File: config.mk
export PLATFORM = asap7
export DESIGN_NAME = prgrm_seqncr
export DESIGN_NICKNAME = d
export VERILOG_FILES = /design/src/rtl/prgrm_seqncr.sv
export SDC_FILE = /design/constraint.sdc
export NUM_CORES = 1
export LEC_CHECK = 0
export BUFFER_PORTS_ARGS = -buffer_cell BUFx2_ASAP7_75t_R
export CORE_MARGIN = 1.2
export CORE_UTILIZATION = 55
export CORNER = BC
export CTS_BUF_LIST = BUFx2_ASAP7_75t_R BUFx4_ASAP7_75t_R BUFx8_ASAP7_75t_R
export DETAILED_ROUTE_END_ITERATION = 10
export GPL_TIMING_DRIVEN = 0
export PLACE_DENSITY_LB_ADDON = 0.3
export SETUP_SLACK_MARGIN = 2.0
export SLEW_MARGIN = 20
export SYNTH_ARGS = -nofsm -noshare
export SYNTH_HDL_FRONTEND = slang
export SYNTH_SLANG_ARGS = --single-unit
File: constraint.sdc
# times in ps, capacitances in fF
create_clock -name Clk -period 265 [get_ports Clk]
set_input_delay 26.5 -clock Clk [delete_from_list [all_inputs] [get_ports Clk]]
set_output_delay 26.5 -clock Clk [all_outputs]
set_load 0.5 [all_outputs]
File: src/rtl/prgrm_seqncr.sv
// Program sequencer: PC register with increment, absolute/relative branch,
// and a small return-address stack for Call/Ret with sticky error flags.
module prgrm_seqncr #(
  parameter int unsigned ADDR_W    = 8,
  parameter int unsigned STK_DEPTH = 4,
  parameter int unsigned RESET_VEC = 0
) (
  input  logic                             Clk,
  input  logic                             Reset,
  input  logic                             Stall,
  input  logic                             Incrmnt_PC,
  input  logic                             Ld_Brnch_Addr,
  input  logic                             Brnch_Rel,
  input  logic                             Call,
  input  logic                             Ret,
  input  logic                             Clr_Err,
  input  logic [ADDR_W-1:0]                Imm_Addr,
  output logic [ADDR_W-1:0]                PC,
  output logic [$clog2(STK_DEPTH+1)-1:0]   Stk_Cnt,
  output logic                             Stk_Full,
  output logic                             Stk_Empty,
  output logic                             Stk_Ovf,
  output logic                             Stk_Unf
);

  localparam int unsigned CNT_W = $clog2(STK_DEPTH + 1);
  localparam int unsigned IDX_W = (STK_DEPTH > 1) ? $clog2(STK_DEPTH) : 1;

  logic [ADDR_W-1:0] pc_q, pc_d;
  logic [CNT_W-1:0]  cnt_q, cnt_d;
  logic              ovf_q, ovf_d;
  logic              unf_q, unf_d;
  logic [ADDR_W-1:0] stk_q [STK_DEPTH];
  logic [ADDR_W-1:0] stk_d [STK_DEPTH];

  logic [ADDR_W-1:0] pc_inc;
  logic [ADDR_W-1:0] target;
  logic              full;
  logic              empty;
  logic [IDX_W-1:0]  push_idx;
  logic [IDX_W-1:0]  pop_idx;

  assign pc_inc   = pc_q + 1'b1;
  // Two's-complement add wraps identically for a signed offset.
  assign target   = Brnch_Rel ? (pc_q + Imm_Addr) : Imm_Addr;
  assign full     = (cnt_q == CNT_W'(STK_DEPTH));
  assign empty    = (cnt_q == '0);
  assign push_idx = IDX_W'(cnt_q);
  assign pop_idx  = IDX_W'(cnt_q - 1'b1);

  always_comb begin
    pc_d  = pc_q;
    cnt_d = cnt_q;
    stk_d = stk_q;
    // Clear first so a same-cycle error event below wins.
    ovf_d = Clr_Err ? 1'b0 : ovf_q;
    unf_d = Clr_Err ? 1'b0 : unf_q;
    if (!Stall) begin
      if (Ret) begin
        if (!empty) begin
          pc_d  = stk_q[pop_idx];
          cnt_d = cnt_q - 1'b1;
        end else begin
          pc_d  = pc_inc;
          unf_d = 1'b1;
        end
      end else if (Call) begin
        pc_d = target;
        if (!full) begin
          stk_d[push_idx] = pc_inc;
          cnt_d           = cnt_q + 1'b1;
        end else begin
          ovf_d = 1'b1;
        end
      end else if (Ld_Brnch_Addr) begin
        pc_d = target;
      end else if (Incrmnt_PC) begin
        pc_d = pc_inc;
      end
    end
  end

  always_ff @(posedge Clk or negedge Reset) begin
    if (!Reset) begin
      pc_q  <= ADDR_W'(RESET_VEC);
      cnt_q <= '0;
      ovf_q <= 1'b0;
      unf_q <= 1'b0;
      stk_q <= '{default: '0};
    end else begin
      pc_q  <= pc_d;
      cnt_q <= cnt_d;
      ovf_q <= ovf_d;
      unf_q <= unf_d;
      stk_q <= stk_d;
    end
  end

  assign PC        = pc_q;
  assign Stk_Cnt   = cnt_q;
  assign Stk_Full  = full;
  assign Stk_Empty = empty;
  assign Stk_Ovf   = ovf_q;
  assign Stk_Unf   = unf_q;

endmodule
==> summary.md, run 1 <==
| Metric | Value |
|---|---|
| I/O pins | `32` |
| Worst hold path class | `in2async` |
| CP required | `297 ps` |
| Synthesized area | `~48 um^2` |
| Largest family of logic cells by synthesized area | `compound AO/OA/AOI/OAI gates` |
| Crit start category | `flip-flop` |
| Status | `finished, final reports clean` |
| Depth of the most critical reg-to-reg path | `8` |
| Vias per inst | `7.25` |
| Layout cell share with drive strength beyond 1 | `38.4%` |
| Routed WL | `1000 um` |
| Leading area contributor after synthesis | `DFFASRHQNx1` |
| Diodes inserted | `0` |
| Synthesized flop and latch total | `45` |
| Adder-Cell Fraction of Synth Area | `1.53%` |
| Vias | `3706` |
| Max-slew headroom | `51.9%` |
| Setup TNS | `0 ps` |
| DP Wirelength | `740 um` |
| Ys flop type | `DFFASRHQNx1` |
| CTS tree | `done` |
| Netlist cell types | `42` |
| Critical Path End Type | `flip-flop` |
| CTS H-tree depth | `2` |
| Fmax achieved | `just under 4000 MHz` |
| Final hold violation count | `0` |
| Seq/Total Area, Yosys | `between 30 and 40%` |
| Root Buffer | `BUFx2` |
| Util after Layout | `66.6%` |
| P_int | `0.997 mW` |
| # port buffers | `31` |
| Syn-to-layout area delta | `15.3%` |
| Xor/xnor share of the synthesized area | `around 4.4%` |
| Reg clk slew, reported paths | `33 ps` |
| Post-synthesis cell count | `357` |
| Worst-path fanout max | `10` |
| Total power per unit cell area | `30300 nW/um^2` |
| Worst VDD drop | `6.70 mV` |
| Worst r2r src | `Stk_Cnt[1]` |
| Worst Max-Slew Pin Slew | `154 ps` |
| Routability cong. | `0.581` |
| Combinational power share | `about three fifths` |
| Worst path bufs/invs | `2` |
| WL/cell | `1.96 um` |
| Flop pwr share | `between 30% and 40%` |
| Slowest stage delay, CP | `64 ps` |
| Slowest CP cell | `DFFASRHQNx1` |
| Die width | `11.7 um` |
| WS Path Type | `reg2reg` |
| Row Count | `33` |
| Cell count after placement | `about 500` |
| Max Slew Vio Count | `0` |
| Yosys top cell area share | `35.9%` |
| Routed Antenna Nets | `0` |
| R2r setup slk | `9 ps` |
| Area of the core | `82.3 um^2` |
| Clk buf depth | `2` |
| Commonest non-fill, non-tap cell in the layout | `BUFx2` |
| PnR Total Power | `around 1.7 mW` |
| Final std cells w/o fill | `slightly above 500` |
| RR Endpoint | `PC[7]` |
| CP cell instances | `INVx1 -> OR3x2 -> INVx2 -> AND2x2 -> AO221x2 -> NOR2x1 -> OAI21x1 -> AND3x2` |
| DRC | `0` |
| Complex-gate fraction of the synthesized area | `28.1%` |
| Vias in the first global route | `3380` |
| Largest net degree at the start of global routing | `46` |
| Clock Skew | `4.39 ps` |
| Total global-route track usage | `9.01%` |
| Setup violators final | `0` |
| Final Cycle Share | `a little over nine tenths` |
| RSZ-0062 raised after global routing | `no` |
| Switching part of the total | `between 30% and 40%` |
| Clock power share | `under 10%` |
| CP top delay family | `simple AND/OR/NAND/NOR gates` |
| Sink Count | `between 40 and 50` |
| Final hold slack | `4.33 ps` |
| Simple-Gate Fraction of Synth Area | `22.8%` |
| Initial Utilization | `57.8%` |
| Leakage power | `just under 30 nW` |
| Die area | `approximately 140 um^2` |
| Arrival @ worst endpoint | `288 ps` |
| Max cap viols | `0` |
| Global route overflow | `0` |
| DRT iter0 DRCs | `173` |
| Avg Synthesized Cell Area | `0.133 um^2` |
| Worst-Skew Late Latency | `43 ps` |
| Post-route minimum period | `between 200 and 300 ps` |
| P_sw | `0.663 mW` |
| Most frequent cells in the layout | `BUFx2, NAND2x1, DFFASRHQNx1, TIEHIx1, OA21x2` |
| Ys Warns | `1` |
| First-pass GRT wire length | `1620 um` |
| Num CTS Buffers | `5` |
| Layout net count | `462` |
| Die height | `11.7 um` |
| Pre-antenna DRT Iters | `4` |
| Post-synth ARST share | `between 90% and 100%` |
| Synth top area cells | `DFFASRHQNx1, NAND2x1, OA21x2` |
cells by family after synthesis:
kind of cell               Yosys count
AOI/OAI and AO/OA                  118
xor gates and xnor gates            13
adders and majority gates            5
buffers and inverters               56
DFF                                 45
other                                1
and+or+nand+nor                    119
metrics by stage:
stage | setup slack [ps] | cell area (um^2)
floorplan | 18.7 | 49.5
global placement | 9.90 | 53.7
detailed placement | 7.47 | 53.7
CTS | 4.08 | 54.5
global route | 3.26 | 54.8
finish | 8.95 | 54.8
final cells by class:
type | count | area (um^2)
tie | 45 | 1.97
multi-input combinational | 255 | 27.0
buffer | 23 | 1.91
clock inverter | 2 | 0.160
fill | 448 | 27.4
inverter | 33 | 1.55
tap | 66 | 1.92
clock buffer | 6 | 0.539
timing repair buffer | 36 | 2.68
sequential | 45 | 17.1
flip-flops by register name, indices dropped and copies added (netlist names):
name / cells
stk_q: 32
PC: 8
Stk_Cnt: 3
Stk_Ovf: 1
Stk_Unf: 1
synthesized netlist by cell type, drive strengths merged, types with 2 or more instances:
| cell type | n |
|---|---|
| AND3 | 11 |
| DFFASRHQN | 45 |
| MAJ | 4 |
| AND4 | 4 |
| AO21 | 25 |
| AO32 | 3 |
| OR5 | 2 |
| INV | 33 |
| OA22 | 2 |
| AND5 | 2 |
| AO22 | 5 |
| AOI211 | 5 |
| XOR2 | 3 |
| AND2 | 15 |
| OR3 | 16 |
| BUF | 23 |
| NOR2 | 8 |
| OAI21 | 9 |
| AOI221 | 2 |
| OA211 | 10 |
| AOI21 | 3 |
| OR2 | 7 |
| XNOR2 | 10 |
| OA21 | 44 |
| AO221 | 7 |
| NAND2 | 52 |
power by group through the flow:
| stage | clock network (mW) | logic [mW] | registers [mW] |
|---|---|---|---|
| 6_report | 0.135 | 0.997 | 0.528 |
| 3_3_place_gp | 0 | 0.967 | 0.533 |
| 5_1_grt | 0.141 | 1.04 | 0.536 |
| 4_1_cts | 0.134 | 0.983 | 0.527 |
| 2_1_floorplan | 0 | 0.841 | 0.523 |
| 3_5_place_dp | 0 | 0.976 | 0.536 |
routing by layer:
layer,global-route usage (%),up-vias,routed length (um)
M1,-,1358,-
M2,21.8,2061,365
M3,18.4,257,503
M4,1.99,28,107
M5,1.51,2,21
M6,0,0,1
M7,0,-,0
worst max path at each step:
stage	from	to	slack [ps]	cells past startpoint
6_report	Stk_Cnt[1]	PC[7]	9	8
4_1_cts	PC[0]	PC[4]	4	11
3_5_place_dp	PC[0]	PC[4]	7	11
2_1_floorplan	PC[0]	PC[4]	19	11
5_1_grt	Stk_Cnt[1]	PC[7]	3	8
3_3_place_gp	PC[0]	PC[4]	10	11
repair_timing:
item,CTS,global route
endpoints found under the setup margin,1,2
setup buffers,1,3
hold buffers,1,0
pin swaps,1,1
endpoints found under the hold margin,2,0
gates resized for setup,0,1
Note: power is estimated with default switching activity, not from simulation.
==> run 2: changes to the inputs <==
Settings changed: MAX_ROUTING_LAYER set to M5, RECOVER_POWER set to 100.
==> run 2 against run 1 <==
Effect of this change: die area is the same; worst hold slack gained 3.4 ps; via count shrank 1.5%; first-iteration DRC count shrank 36%; design area shrank 0.40%; non-clock buffer count is the same; routed wire length shrank 0.10%; critical path type unchanged; worst setup slack gained 0.42 ps; clock skew grew 0.24 ps; global-route usage grew 2.7 points; maximum frequency grew 0.16%; largest power group unchanged; flip-flop and latch count is the same.
==> summary.md, run 2 (synthesized netlist as in run 1, its figures left out) <==
| Metric | Value |
|---|---|
| Combinational power share | `59.9% (was 60.0%)` |
| DP Wirelength | `740 um (unchanged)` |
| CP top delay family | `adder cells (was simple AND/OR/NAND/NOR gates)` |
| Flop pwr share | `32.0% (was 31.8%)` |
| RSZ-0062 raised after global routing | `no (unchanged)` |
| Post-route minimum period | `256 ps (about the same)` |
| Num CTS Buffers | `5 (unchanged)` |
| Arrival @ worst endpoint | `284 ps (was 288 ps)` |
| Total power per unit cell area | `30200 nW/um^2 (was 30300 nW/um^2)` |
| Routability cong. | `0.638 (was 0.581)` |
| Worst r2r src | `PC[0] (was Stk_Cnt[1])` |
| Vias in the first global route | `3361 (was 3380)` |
| Layout cell share with drive strength beyond 1 | `37.8% (was 38.4%)` |
| Worst-path fanout max | `7 (was 10)` |
| Diodes inserted | `0 (unchanged)` |
| Slowest CP cell | `DFFASRHQNx1 (unchanged)` |
| Vias per inst | `7.14 (was 7.25)` |
| Largest net degree at the start of global routing | `46 (unchanged)` |
| Max-slew headroom | `52.6% (was 51.9%)` |
| Pre-antenna DRT Iters | `4 (unchanged)` |
| Row Count | `33 (unchanged)` |
| Clk buf depth | `2 (unchanged)` |
| Clock power share | `8.2% (was 8.1%)` |
| Syn-to-layout area delta | `14.8% (was 15.3%)` |
| Die area | `137 um^2 (unchanged)` |
| Worst Slack Setup Final | `9.38 ps (was 8.95 ps)` |
| Crit path launch | `PC[0] (was Stk_Cnt[1])` |
| Status | `finished, final reports clean (unchanged)` |
| Worst Max-Slew Pin Slew | `152 ps (was 154 ps)` |
| WL/cell | `1.95 um (was 1.96 um)` |
| R2r setup slk | `9 ps (about the same)` |
| CP cell instances | `BUFx2 -> INVx2 -> AND2x2 -> FAx1 -> INVx1 -> MAJx2 -> MAJx2 -> XNOR2x2 -> AND4x1 -> OR3x1 -> AO221x1 (was INVx1 -> OR3x2 -> INVx2 -> AND2x2 -> AO221x2 -> NOR2x1 -> OAI21x1 -> AND3x2)` |
| CP required | `294 ps (was 297 ps)` |
| Worst-Skew Late Latency | `43 ps (about the same)` |
| Setup TNS | `0 ps (unchanged)` |
| Biggest register | `stk_q (unchanged)` |
| Util after Layout | `66.4% (was 66.6%)` |
| CTS H-tree depth | `2 (unchanged)` |
| Critical Path End Type | `flip-flop (unchanged)` |
| Crit start category | `flip-flop (unchanged)` |
| Commonest non-fill, non-tap cell in the layout | `BUFx2 (unchanged)` |
| Clock Skew | `4.63 ps (was 4.39 ps)` |
| PnR Total Power | `1.65 mW (was 1.66 mW)` |
| Fmax achieved | `3910 MHz (about the same)` |
| CTS tree | `done (unchanged)` |
| DRC | `0 (unchanged)` |
| Die height | `11.7 um (unchanged)` |
| Max cap viols | `0 (unchanged)` |
| Max Slew Vio Count | `0 (unchanged)` |
| Routed WL | `999 um (was 1000 um)` |
| Final hold violation count | `0 (unchanged)` |
| Layout net count | `462 (unchanged)` |
| P_int | `0.990 mW (was 0.997 mW)` |
| Area of the core | `82.3 um^2 (unchanged)` |
| Cell count after placement | `498 (unchanged)` |
| P_sw | `0.659 mW (was 0.663 mW)` |
| Most frequent CP cell | `MAJx2` |
| Worst path bufs/invs | `3 (was 2)` |
| Reg clk slew, reported paths | `33 ps (about the same)` |
| Final Cycle Share | `96.5% (was 96.6%)` |
| Initial Utilization | `57.8% (unchanged)` |
| Root Buffer | `BUFx2 (unchanged)` |
| Largest register FFs | `32 (unchanged)` |
| Slowest stage delay, CP | `43 ps (was 64 ps)` |
| # port buffers | `31 (unchanged)` |
| WS Path Type | `reg2reg (unchanged)` |
| Final std cells w/o fill | `511 (unchanged)` |
| Filler cell count | `452 (was 448)` |
| Most frequent cells in the layout | `BUFx2, NAND2x1, DFFASRHQNx1, TIEHIx1, OA21x2 (unchanged)` |
| Pre-CTS setup slack | `7.40 ps (was 7.47 ps)` |
| Vias | `3650 (was 3706)` |
| Global route overflow | `0 (unchanged)` |
| Switching part of the total | `40.0% (was 39.9%)` |
| Setup violators final | `0 (unchanged)` |
| Leakage power | `28.6 nW (was 28.9 nW)` |
| Worst VDD drop | `6.67 mV (was 6.70 mV)` |
| Routed Antenna Nets | `0 (unchanged)` |
| Die width | `11.7 um (unchanged)` |
| Sink Count | `45 (unchanged)` |
| Worst hold path class | `in2async (unchanged)` |
| Total global-route track usage | `11.7% (was 9.01%)` |
| First-pass GRT wire length | `1620 um (about the same)` |
| I/O pins | `32 (unchanged)` |
| DRT iter0 DRCs | `110 (was 173)` |
-- run 2: cell types whose count changed in the layout (fill, tap and decap cells not counted) --
cell	before	now
BUFx2	56	59
INVx1	27	30
BUFx6f	3	1
INVx2	5	3
BUFx3	5	4
INVx3	2	1
-- run 2: path summary, 6_finish.rpt --
kind,end,depth (start not counted)
max,PC[4],11
min,stk_q[17],1
max reg2reg,PC[4],11
min reg2reg,Stk_Ovf,2
max in group asynchronous,stk_q[31],1
min in group Clk,Stk_Ovf,4
-- run 2: power groups by stage --
stage / Clock [mW] / Combinational [mW] / Sequential [mW]
floorplan: 0 / 0.841 / 0.523
global placement: 0 / 0.967 / 0.533
detailed placement: 0 / 0.976 / 0.536
CTS: 0.134 / 0.983 / 0.527
global route: 0.142 / 1.03 / 0.535
finish: 0.135 / 0.987 / 0.527
-- run 2: what timing repair did --
action                                  CTS  global route
hold buffers                              1             0
endpoints found under the setup margin    1             2
gates resized for setup                   0             1
hold endpoints to repair                  2             0
pin swaps                                 1             1
setup buffers                             1             3
-- run 2: metal layers --
layer / global-route usage [%] / up-vias / wire (um) / part of all wire, %
M7: - / - / 0 / 0
M4: 1.70 / 28 / 97 / 9.7
M1: - / 1358 / - / -
M3: 18.6 / 236 / 504 / 50
M2: 22.1 / 2028 / 377 / 38
M5: 1.24 / 0 / 20 / 2.0
M6: - / 0 / 0 / 0
-- run 2: worst register-to-register path, stage delays in order, from the launching register on --
cell	delay [ps]
DFFASRHQNx1	43
BUFx2	18
INVx2	12
AND2x2	20
FAx1	18
INVx1	13
MAJx2	25
MAJx2	21
XNOR2x2	22
AND4x1	22
OR3x1	12
AO221x1	17
-- run 2: through the flow --
stage          cell area (um^2)  hold WS, ps
2_1_floorplan              49.5         9.60
3_3_place_gp               53.7         44.9
3_5_place_dp               53.7         45.3
4_1_cts                    54.5         9.75
5_1_grt                    54.6         8.48
6_report                   54.6         7.76
-- run 2: area by class of cell --
class                           count  area (um^2)  share of cell area (%)
Tap cell                           66         1.92                    3.52
Clock buffer                        6        0.539                   0.988
Timing Repair Buffer               36         2.67                    4.89
Clock inverter                      2        0.160                   0.294
Tie cell                           45         1.97                    3.60
Inverter                           33         1.49                    2.72
Multi-Input combinational cell    255         27.0                    49.5
Sequential cell                    45         17.1                    31.2
Buffer                             23         1.76                    3.23
==> run 3: changes to the inputs <==
Settings changed: CORE_UTILIZATION 55 to 50, CTS_CLUSTER_DIAMETER set to 30.
Clock period 265 ps to 210 ps, I/O delays scaled along.
==> run 3 against run 2 <==
Effect of this change: the flow now finishes with violations (negative setup slack); critical path type unchanged; die area grew 7.9%; critical path depth is the same; global-route usage decreased by 0.34 points; first-iteration DRC count shrank 3.6%; via count is 1.8% higher; clock skew up 0.14 ps; clock power is 36% higher; flip-flop and latch count stayed put; utilization down 4.6 points; worst hold slack got worse by 4.8 ps; routed wire length rose by 6.5%; clock-buffer cell count grew 1.
==> summary.md, run 3 (synthesized netlist as in run 1, its figures left out) <==
| Metric | Value |
|---|---|
| Final Cycle Share | `114% (was 96.5%)` |
| Util after Layout | `61.8% (was 66.4%)` |
| Routability cong. | `0.643 (was 0.638)` |
| Max Slew Vio Count | `0 (unchanged)` |
| Clk buf depth | `2 (unchanged)` |
| DRC | `0 (unchanged)` |
| Status | `finished, violations left (was finished, final reports clean)` |
| Critical Path End Type | `flip-flop (unchanged)` |
| First-pass GRT wire length | `1710 um (was 1620 um)` |
| Layout cell share with drive strength beyond 1 | `40.7% (was 37.8%)` |
| Area of the core | `91.3 um^2 (was 82.3 um^2)` |
| Root Buffer | `BUFx2 (unchanged)` |
| I/O pins | `32 (unchanged)` |
| Reg clk slew, reported paths | `32 ps (was 33 ps)` |
| Vias | `3714 (was 3650)` |
| Biggest register | `stk_q (unchanged)` |
| Diodes inserted | `0 (unchanged)` |
| Row Count | `35 (was 33)` |
| Crit start category | `flip-flop (unchanged)` |
| CP required | `240 ps (was 294 ps)` |
| WS Path Type | `reg2reg (unchanged)` |
| Clock Skew | `4.77 ps (was 4.63 ps)` |
| Routed Antenna Nets | `0 (unchanged)` |
| Layout net count | `474 (was 462)` |
| DRT iter0 DRCs | `106 (was 110)` |
| Setup violators final | `6 (was 0)` |
| CTS tree | `done (unchanged)` |
| Sink Count | `45 (unchanged)` |
| Failing checks | `negative setup slack` |
| Total power per unit cell area | `39000 nW/um^2 (was 30200 nW/um^2)` |
| Cell count after placement | `502 (was 498)` |
| Pre-CTS setup slack | `-36.0 ps (was 7.40 ps)` |
| Total global-route track usage | `11.4% (was 11.7%)` |
| R2r setup slk | `-29 ps (was 9 ps)` |
| Worst Slack Setup Final | `-29.1 ps (was 9.38 ps)` |
| Max cap viols | `0 (unchanged)` |
| Final hold violation count | `0 (unchanged)` |
| Max-slew headroom | `54.6% (was 52.6%)` |
| Die height | `12.2 um (was 11.7 um)` |
| RSZ-0062 raised after global routing | `yes (was no)` |
| Pre-antenna DRT Iters | `4 (unchanged)` |
| Post-route minimum period | `239 ps (was 256 ps)` |
| Syn-to-layout area delta | `18.6% (was 14.8%)` |
| Die width | `12.2 um (was 11.7 um)` |
| Vias per inst | `7.05 (was 7.14)` |
| Arrival @ worst endpoint | `269 ps (was 284 ps)` |
| Worst-Skew Late Latency | `42 ps (was 43 ps)` |
| Fmax achieved | `4180 MHz (was 3910 MHz)` |
| Worst hold path class | `in2reg (was in2async)` |
| Num CTS Buffers | `5 (unchanged)` |
| Routed WL | `1060 um (was 999 um)` |
| Final hold slack | `2.98 ps (was 7.76 ps)` |
| Die area | `148 um^2 (was 137 um^2)` |
| Global route overflow | `0 (unchanged)` |
| # port buffers | `31 (unchanged)` |
| Filler cell count | `497 (was 452)` |
| Largest net degree at the start of global routing | `46 (unchanged)` |
| DP Wirelength | `766 um (was 740 um)` |
| Commonest non-fill, non-tap cell in the layout | `NAND2x1 (was BUFx2)` |
| WL/cell | `2.02 um (was 1.95 um)` |
| Worst VDD drop | `9.99 mV (was 6.67 mV)` |
| Largest register FFs | `32 (unchanged)` |
| Leakage power | `30.5 nW (was 28.6 nW)` |
| CTS H-tree depth | `2 (unchanged)` |
| Worst-path fanout max | `3 (was 7)` |
| Worst Max-Slew Pin Slew | `145 ps (was 152 ps)` |
| Final std cells w/o fill | `527 (was 511)` |
| Vias in the first global route | `3339 (was 3361)` |
| Initial Utilization | `52.1% (was 57.8%)` |
| Most frequent cells in the layout | `NAND2x1, BUFx2, DFFASRHQNx1, TIEHIx1, OA21x2 (was BUFx2, NAND2x1, DFFASRHQNx1, TIEHIx1, OA21x2)` |
-- run 3: power by group --
group | internal [mW] | switching (mW)
sequential | 0.545 | 0.109
combinational | 0.720 | 0.645
clock | 0.0769 | 0.106
total | 1.34 | 0.860
-- run 3: repair_timing --
item	CTS	global route
setup buffers	12	6
hold endpoints to repair	2	0
gates resized for setup	5	7
endpoints found under the setup margin	18	11
hold buffers	1	0
pin swaps	8	5
-- run 3: routing by layer --
layer  vias to the layer above  GRT usage (%)  routed length, um
M7                           -              -                  0
M6                           0              -                  0
M5                           0           1.27                 21
M4                          31           1.63                112
M3                         263           17.4                522
M2                        2039           22.2                408
M1                        1381              -                  -
-- run 3: path summary, 6_finish.rpt --
check	from	endpoint	cells past startpoint
max	PC[0]	PC[4]	11
min	Clr_Err	Stk_Unf	4
max reg2reg	PC[0]	PC[4]	11
min reg2reg	Stk_Ovf	Stk_Ovf	2
max in group asynchronous	Reset	Stk_Cnt[0]	1
min in group asynchronous	Reset	stk_q[9]	1
-- run 3: stage by stage --
step	power (mW)	area, um^2	TNS, ps
floorplan	1.73	49.7	-67.4
global placement	1.91	54.0	-159
detailed placement	1.92	54.0	-176
CTS	2.16	55.9	-104
global route	2.27	56.4	-144
finish	2.20	56.4	-107
-- run 3: worst max-delay path: stages, from the launching register on --
cell	delay, ps
DFFASRHQNx1	47
BUFx6f	17
INVx6	5
AND2x4	13
FAx1	18
INVx1	9
MAJx2	22
MAJx2	22
XNOR2x2	22
AND4x1	22
OR3x1	13
AO221x1	17
-- run 3: final cells by class --
| type | count | area, um^2 | area share, % |
|---|---|---|---|
| Tap cell | 70 | 2.04 | 3.62 |
| Inverter | 33 | 1.63 | 2.89 |
| Clock buffer | 7 | 0.714 | 1.27 |
| Clock inverter | 1 | 0.0583 | 0.103 |
| Multi-Input combinational cell | 255 | 27.1 | 48.1 |
| Tie cell | 45 | 1.97 | 3.49 |
| Timing Repair Buffer | 49 | 3.88 | 6.87 |
| Sequential cell | 45 | 17.1 | 30.2 |
| Buffer | 22 | 1.95 | 3.46 |
